--- src/rtl/pipeline_pkg.sv ---
// Shared pipeline definitions for the fetch stage, IF/ID register and hazard unit.
package pipeline_pkg;
  localparam int PC_W = 32;
  localparam logic [PC_W-1:0] NOP_WORD = '0;

  typedef enum logic [1:0] {REQ, WAIT, HOLD} fetch_state_t;

  typedef struct packed {
    logic [PC_W-1:0] pc;
    logic [PC_W-1:0] instr;
  } fetch_word_t;
endpackage

--- src/rtl/fetch_unit_if.sv ---
// Instruction-memory request/response channel between the fetch stage and imem.
interface fetch_unit_if;
  import pipeline_pkg::*;
  logic            imem_req_valid;
  logic            imem_req_ready;
  logic [PC_W-1:0] imem_addr;
  logic            imem_rsp_valid;
  logic [PC_W-1:0] imem_rsp_data;

  modport master (output imem_req_valid, imem_addr,
                  input  imem_req_ready, imem_rsp_valid, imem_rsp_data);
  modport slave  (input  imem_req_valid, imem_addr,
                  output imem_req_ready, imem_rsp_valid, imem_rsp_data);
endinterface

--- src/rtl/fetch_unit.sv ---
// IF stage: single-outstanding imem fetch with one-entry skid buffer, stall hold
// and redirect kill of in-flight responses.
module fetch_unit
  import pipeline_pkg::*;
#(
  parameter logic [PC_W-1:0] PC_INC   = 32'd4,
  parameter logic [PC_W-1:0] RESET_PC = 32'h0
) (
  input  logic            clk,
  input  logic            rst,
  fetch_unit_if.master    imem,
  input  logic            stall,
  input  logic            redirect_valid,
  input  logic [PC_W-1:0] redirect_pc,
  output logic [PC_W-1:0] pc_out,
  output logic [PC_W-1:0] instruction,
  output logic            fetch_valid
);

  localparam fetch_word_t BUBBLE = '{pc: '0, instr: NOP_WORD};

  fetch_state_t    state;
  logic [PC_W-1:0] fetch_pc;
  logic [PC_W-1:0] req_pc;
  logic            kill;
  fetch_word_t     buf_q;
  fetch_word_t     out_q;
  logic            out_vld;
  logic            hs;

  // Request side decodes registered state only.
  assign imem.imem_req_valid = (state == REQ);
  assign imem.imem_addr      = fetch_pc;
  assign hs                  = (state == REQ) && imem.imem_req_ready;

  assign pc_out      = out_q.pc;
  assign instruction = out_q.instr;
  assign fetch_valid = out_vld;

  always_ff @(posedge clk or posedge rst) begin
    if (rst) begin
      state    <= REQ;
      fetch_pc <= RESET_PC;
      req_pc   <= '0;
      kill     <= 1'b0;
      buf_q    <= BUBBLE;
      out_q    <= BUBBLE;
      out_vld  <= 1'b0;
    end else begin
      if (!stall) begin
        out_q   <= BUBBLE;
        out_vld <= 1'b0;
      end
      case (state)
        REQ: if (hs) begin
          req_pc   <= fetch_pc;
          fetch_pc <= fetch_pc + PC_INC;
          state    <= WAIT;
        end
        WAIT: if (imem.imem_rsp_valid) begin
          if (kill) begin
            kill  <= 1'b0;
            state <= REQ;
          end else if (!stall) begin
            out_q   <= '{pc: req_pc, instr: imem.imem_rsp_data};
            out_vld <= 1'b1;
            state   <= REQ;
          end else begin
            buf_q <= '{pc: req_pc, instr: imem.imem_rsp_data};
            state <= HOLD;
          end
        end
        HOLD: if (!stall) begin
          out_q   <= buf_q;
          out_vld <= 1'b1;
          state   <= REQ;
        end
        default: state <= REQ;
      endcase

      // Redirect overrides everything above, including a stall hold.
      if (redirect_valid) begin
        out_q    <= BUBBLE;
        out_vld  <= 1'b0;
        fetch_pc <= redirect_pc;
        case (state)
          REQ: if (hs) begin
            kill  <= 1'b1;
            state <= WAIT;
          end else begin
            state <= REQ;
          end
          WAIT: if (imem.imem_rsp_valid) begin
            kill  <= 1'b0;
            state <= REQ;
          end else begin
            kill  <= 1'b1;
          end
          default: begin
            buf_q <= BUBBLE;
            state <= REQ;
          end
        endcase
      end
    end
  end

endmodule
--- src/flat_wrapper.sv ---
// flat-port wrapper written by rule: the top's interface ports become plain ports
module fetch_unit_flat import pipeline_pkg::*;
#(
  parameter logic [PC_W-1:0] PC_INC   = 32'd4,
  parameter logic [PC_W-1:0] RESET_PC = 32'h0
)
  (clk, rst, stall, redirect_valid, redirect_pc, pc_out, instruction, fetch_valid, imem_imem_req_valid, imem_imem_addr, imem_imem_req_ready, imem_imem_rsp_valid, imem_imem_rsp_data);
  fetch_unit_if imem_i ();
  input  logic clk;
  input  logic rst;
  input  logic stall;
  input  logic redirect_valid;
  input  logic [PC_W-1:0] redirect_pc;
  output logic [PC_W-1:0] pc_out;
  output logic [PC_W-1:0] instruction;
  output logic fetch_valid;
  output wire logic [$bits(imem_i.imem_req_valid)-1:0] imem_imem_req_valid;
  output wire logic [$bits(imem_i.imem_addr)-1:0] imem_imem_addr;
  input wire logic [$bits(imem_i.imem_req_ready)-1:0] imem_imem_req_ready;
  input wire logic [$bits(imem_i.imem_rsp_valid)-1:0] imem_imem_rsp_valid;
  input wire logic [$bits(imem_i.imem_rsp_data)-1:0] imem_imem_rsp_data;
  assign imem_imem_req_valid = imem_i.imem_req_valid;
  assign imem_imem_addr = imem_i.imem_addr;
  assign imem_i.imem_req_ready = imem_imem_req_ready;
  assign imem_i.imem_rsp_valid = imem_imem_rsp_valid;
  assign imem_i.imem_rsp_data = imem_imem_rsp_data;
  fetch_unit #(.PC_INC(PC_INC), .RESET_PC(RESET_PC)) u_core (.clk(clk), .rst(rst), .imem(imem_i), .stall(stall), .redirect_valid(redirect_valid), .redirect_pc(redirect_pc), .pc_out(pc_out), .instruction(instruction), .fetch_valid(fetch_valid));
endmodule
--- config.mk ---
export PLATFORM = ihp-sg13g2
export DESIGN_NAME = fetch_unit_flat
export DESIGN_NICKNAME = d
export VERILOG_FILES = /design/src/rtl/pipeline_pkg.sv /design/src/rtl/fetch_unit_if.sv /design/src/rtl/fetch_unit.sv /design/src/flat_wrapper.sv
export SDC_FILE = /design/constraint.sdc
export NUM_CORES = 1
export LEC_CHECK = 0
export ABC_AREA = 1
export BUFFER_PORTS_ARGS = -buffer_cell sg13g2_buf_4
export CAP_MARGIN = 0
export CORE_ASPECT_RATIO = 0.9
export CORE_MARGIN = 24
export CORE_UTILIZATION = 56
export DETAILED_ROUTE_END_ITERATION = 12
export PLACE_DENSITY_LB_ADDON = 0.12
export SLEW_MARGIN = 0
export SYNTH_ARGS = -nofsm -noshare
export SYNTH_HDL_FRONTEND = slang
export SYNTH_SLANG_ARGS = --single-unit
--- constraint.sdc ---
create_clock -name clk -period 6.23 [get_ports clk]
set_input_delay 1.246 -clock clk [delete_from_list [all_inputs] [get_ports clk]]
set_output_delay 1.246 -clock clk [all_outputs]
set_load 0.03 [all_outputs]
## After elaboration in Yosys (flattened, before gate mapping)

Index checks and enable logic that the tools add are counted.

| word-level totals | value |
|---|---|
| flip-flop bits (word level) | 196 |
| bits of input ports | 70 |
| logic and storage cells | 57 |

| operators by class | value |
|---|---|
| eq/ne operators | 2 |
| multiplexer cells | 38 |
| reduce and logical (&&, ||, !) cells | 7 |
| add/subtract/negate cells | 1 |

Operators by type and width:

| kind | number |
|---|---|
| $mux 64 | 12 |
| $pmux 64 s2 | 1 |
| $mux 32 | 3 |
| $add 32x3->32 const B | 1 |
| $mux 2 | 7 |
| $mux 1 | 11 |
| $pmux 2 s3 | 1 |
| $pmux 1 s2 | 2 |
| $pmux 2 s2 | 1 |
| $reduce_and 2->1 | 2 |
| $reduce_bool 2->1 | 2 |
| $eq 2x1->1 const B | 1 |
| $eq 2x2->1 const B | 1 |
| $logic_not 2->1 | 1 |
| $reduce_or 2->1 | 1 |
| $logic_and 1x1->1 | 1 |

## Longest topological paths before layout

| depth | value |
|---|---|
| depth after elaboration | 7 |
| depth in mapped cells | 16 |
| gate-level depth less buffers | 16 |

## Worst setup path after synthesis

OpenSTA, ideal clock, no wires.

| path | value |
|---|---|
| kind | register to register |
| from | register u_core.fetch_pc[2], in the netlist u_core.imem.imem_addr[2] |
| to | register u_core.fetch_pc[31], in the netlist u_core.imem.imem_addr[31] |
| setup slack | 3.679 ns |
| arrival time | 2.432 ns |
| cell stages (with the launch flop) | 17 |
| path through | dfrbpq_1 nand2_2 nor3_2 nand4_1 nor3_2 nand4_1 nor3_2 nand4_1 nor3_2 nand3_1 nor3_2 nand3_1 nor3_2 nand2_2 nand2_1 nand3_1 nand2_1 |

| on the way | value |
|---|---|
| cells in the longest elaborated chain, start to end | 4 |

RTL lines:

| element | line | source |
|---|---|---|
| from (decl) | fetch_unit.sv:23 | `logic [PC_W-1:0] fetch_pc;` |
| from (signal assigned) | fetch_unit.sv:57 | `fetch_pc <= fetch_pc + PC_INC;` |
| from (signal assigned) | fetch_unit.sv:85 | `fetch_pc <= redirect_pc;` |
| $add 32x3->32 | fetch_unit.sv:57 |  |
| $mux 32 | fetch_unit.sv:55 | `REQ: if (hs) begin` |
| $mux 32 | fetch_unit.sv:54 | `case (state)` |
| $mux 32 | fetch_unit.sv:82 | `if (redirect_valid) begin` |

Every way passes these cells. The select of a mux whose other input is x is not followed.
A chain may end at the register's enable or synchronous reset.

## Worst setup path after layout

Ends and elaborated chain as after synthesis.

==> flow_summary.yaml <==
setup_path:
  crit_arrival_ps: 3270
  end_kind: "register"
  start_kind: "register"
  required_ps: 6480
  crit_type: "register to register"
  cp_max_fo: 5
power:
  internal-power_uw: 3070
  p_sw_share_pct: 19.7
  power.share.clock_pct: 29.8
  seqPwrFrac_pct: 58.8
  power_density_mw_per_mm2: 192
  total_power_uw: 3830
  switchingPower_uw: 754
  leakage_uw: 0.612
  ir_drop_mv: 3.43
  comb_power_share_pct: 11.4
global_routing:
  grt_max_degree: 17
  track_usage_pct: 9.38
  grt_pass1_vias: 7555
  grt_pass1_wl_mm: 50.8
  antenna_found_initial: 0
  overflow: 0
clock_network:
  cts_num_sinks: 196
  worst_setup_hold_path_clk_slew_ps: 30
  clockBufferDepth: 3
  cts_resized: 0
  htreeDepth: 5
  root_buffer: "buf_8"
  numCtsBuffers: 49
  clk_latency_ps: 370
  cts_tree: "done"
  post-cts-setup-buffers: 0
  cts_hold_buf: 0
drt:
  route.layer.metal2.wl_mm: 16.7
  drt-initial-drc-count: 403
  routed_via_density: 6.15
  drt-total-wl_mm: 32.8
  wl_metal4_um: 511
  metal3WireLength_mm: 15.5
  antenna_left: 0
  drcViolationCount: 0
  post_drt_wl_per_cell_um: 27.9
  route.vias.total: 7228
  first_pass_iters: 4
min_path:
  hold_class: "register to register"
yosys:
  syn_inst: 903
  syn_area_mm2: 0.0156
  synth_seq_cells: 196
  synthFlopType: "dfrbpq_1"
  syn_avg_cell_area_um2: 17.3
  syn_nets: 973
  yosysWarnings: 1
  ys_types: 21
  synth-seq-area-share_pct: 61.4
flow_run:
  cap_violations: 0
sta:
  fmax_mhz: 331
  fin_tns_setup_ps: 0
  fanout_violations: 1
  tightest_slew_ps: 353
  final_hold_viol_count: 0
  slew_viol_final: 0
  post-route-period-util_pct: 48.5
  skew_ps: 4.00
  rsz0062_at_grt: "no"
  setup_violations: 0
  slew-limit-headroom_pct: 85.9
  period_needed_ps: 3020
floorplan:
  initial_utilization_pct: 57.4
  pin_count: 168
  tap_cells: 0
  die-width_um: 224
  core-area_mm2: 0.0272
  dieArea_mm2: 0.0463
  die_h_um: 206
  rows: 41
placed_design:
  port_buffers: 167
  place_hpwl_mm: 25.5
  gp_congestion: 0.566
final_layout:
  area_growth_pct: 27.7
  nets: 1243
  antenna_cells: 0
  drive_above_1_share_pct: 19.2
outcome:
  status: "complete, but fails checks"
  violations: "max-fanout violations"
## path summary, 6_finish.rpt
path / start / end / slack (ps) / depth (start not counted)
min in group asynchronous: rst / u_core.pc_out[23]$_DFF_PP0_ / 1170 / 2
hold / removal: u_core.buf_q[4]$_DFF_PP0_ / u_core.buf_q[4]$_DFF_PP0_ / 280 / 2
max in group asynchronous: rst / u_core.pc_out[0]$_DFF_PP0_ / 3980 / 7
hold reg to reg: u_core.buf_q[4]$_DFF_PP0_ / u_core.buf_q[4]$_DFF_PP0_ / 280 / 2
setup / recovery: u_core.imem.imem_addr[2]$_DFFE_PP0P_ / u_core.imem.imem_addr[31]$_DFFE_PP0P_ / 3210 / 16
setup reg to reg: u_core.imem.imem_addr[2]$_DFFE_PP0P_ / u_core.imem.imem_addr[31]$_DFFE_PP0P_ / 3210 / 16
## stage by stage
| step | instance area, um^2 | setup WS, ps | hold slack [ps] | std cells | util [%] |
|---|---|---|---|---|---|
| floorplan | 15600 | 1450 | 266 | 903 | - |
| global placement | 18400 | 3480 | 274 | 1122 | 67.7 |
| detailed placement | 18400 | 3290 | 280 | 1122 | 67.7 |
| CTS | 20000 | 3250 | 288 | 1175 | 73.3 |
| global route | 20000 | 2870 | 297 | 1175 | 73.3 |
| finish | 20000 | 3210 | 285 | 1175 | 73.3 |
## registers in the layout, indices dropped and copies added (netlist names)
name and count:
u_core.kill 1, u_core.state 2, u_core.fetch_valid 1, u_core.req_pc 32
u_core.instruction 32, u_core.pc_out 32, u_core.imem.imem_addr 32, u_core.buf_q 64
## worst max-delay path, stage by stage (launching register included)
cell      delay [ps]
dfrbpq_1         230
nand2_2          130
nor3_2           170
nand4_1          300
nor3_2           180
nand4_1          280
nor3_2           170
nand4_1          270
nor3_2           190
nand3_1          230
nor3_2           160
nand3_1          190
nor3_2           170
nand2_2           90
nand2_1           40
nand3_1           70
nand2_1           40
## layout make-up
type | instances | area (um^2)
sequential | 196 | 9600
fill | 1193 | 7270
multi-input combinational | 542 | 5010
timing repair buffer | 283 | 3270
clock buffer | 49 | 1500
inverter | 101 | 552
clock inverter | 4 | 21.8
## kinds of logic (layout without fill, tap and decap cells)
kind of cell / Yosys count / in the layout / synth area share (%)
mux: 8 / 8 / 0.929
buf+inv: 165 / 437 / 6.50
flops: 196 / 196 / 61.4
simple gates: 180 / 180 / 9.18
xor+xnor: 11 / 11 / 1.02
compound gates: 343 / 343 / 20.9
## cells in the final DEF (no fill, tap or decap), drive strengths merged
master,instances
nand2b,3
buf,332
nor3,8
nor2,14
nand3,13
nand2,135
dfrbpq,196
inv,105
o21ai,120
nor2b,1
a221oi,1
mux2,8
nand4,3
a22oi,86
xnor2,11
a21oi,136
nand3b,3
## power by group through the flow
| stage | logic, uW | registers (uW) | clock network [uW] |
|---|---|---|---|
| after floorplan | 238 | 2280 | 0 |
| after global placement | 422 | 2260 | 0 |
| after detailed placement | 433 | 2260 | 0 |
| after CTS | 437 | 2250 | 1150 |
| after global routing | 489 | 2280 | 1200 |
| final | 435 | 2250 | 1140 |
## synthesized netlist by cell type, types with 3 or more instances
cell,instances,share of area (%)
nor3_2,6,0.63
buf_1,64,3.0
a22oi_1,86,6.0
nand3b_1,3,0.24
dfrbpq_1,196,61
nand4_1,3,0.21
inv_1,100,3.5
mux2_1,8,0.93
nor2_1,14,0.65
nand3_1,13,0.75
xnor2_1,11,1.0
o21ai_1,120,7.0
nand2_1,133,6.2
a21oi_1,136,7.9
## metal layers
metal / global-route usage, % / part of all wire (%) / vias to the layer above
Metal5: 0 / 0.027 / -
Metal4: 0 / 1.6 / 4
Metal3: 15.8 / 47 / 87
Metal2: 22.5 / 51 / 3345
Metal1: - / - / 3792
No activity file was read; power rests on OpenSTA's default activity.
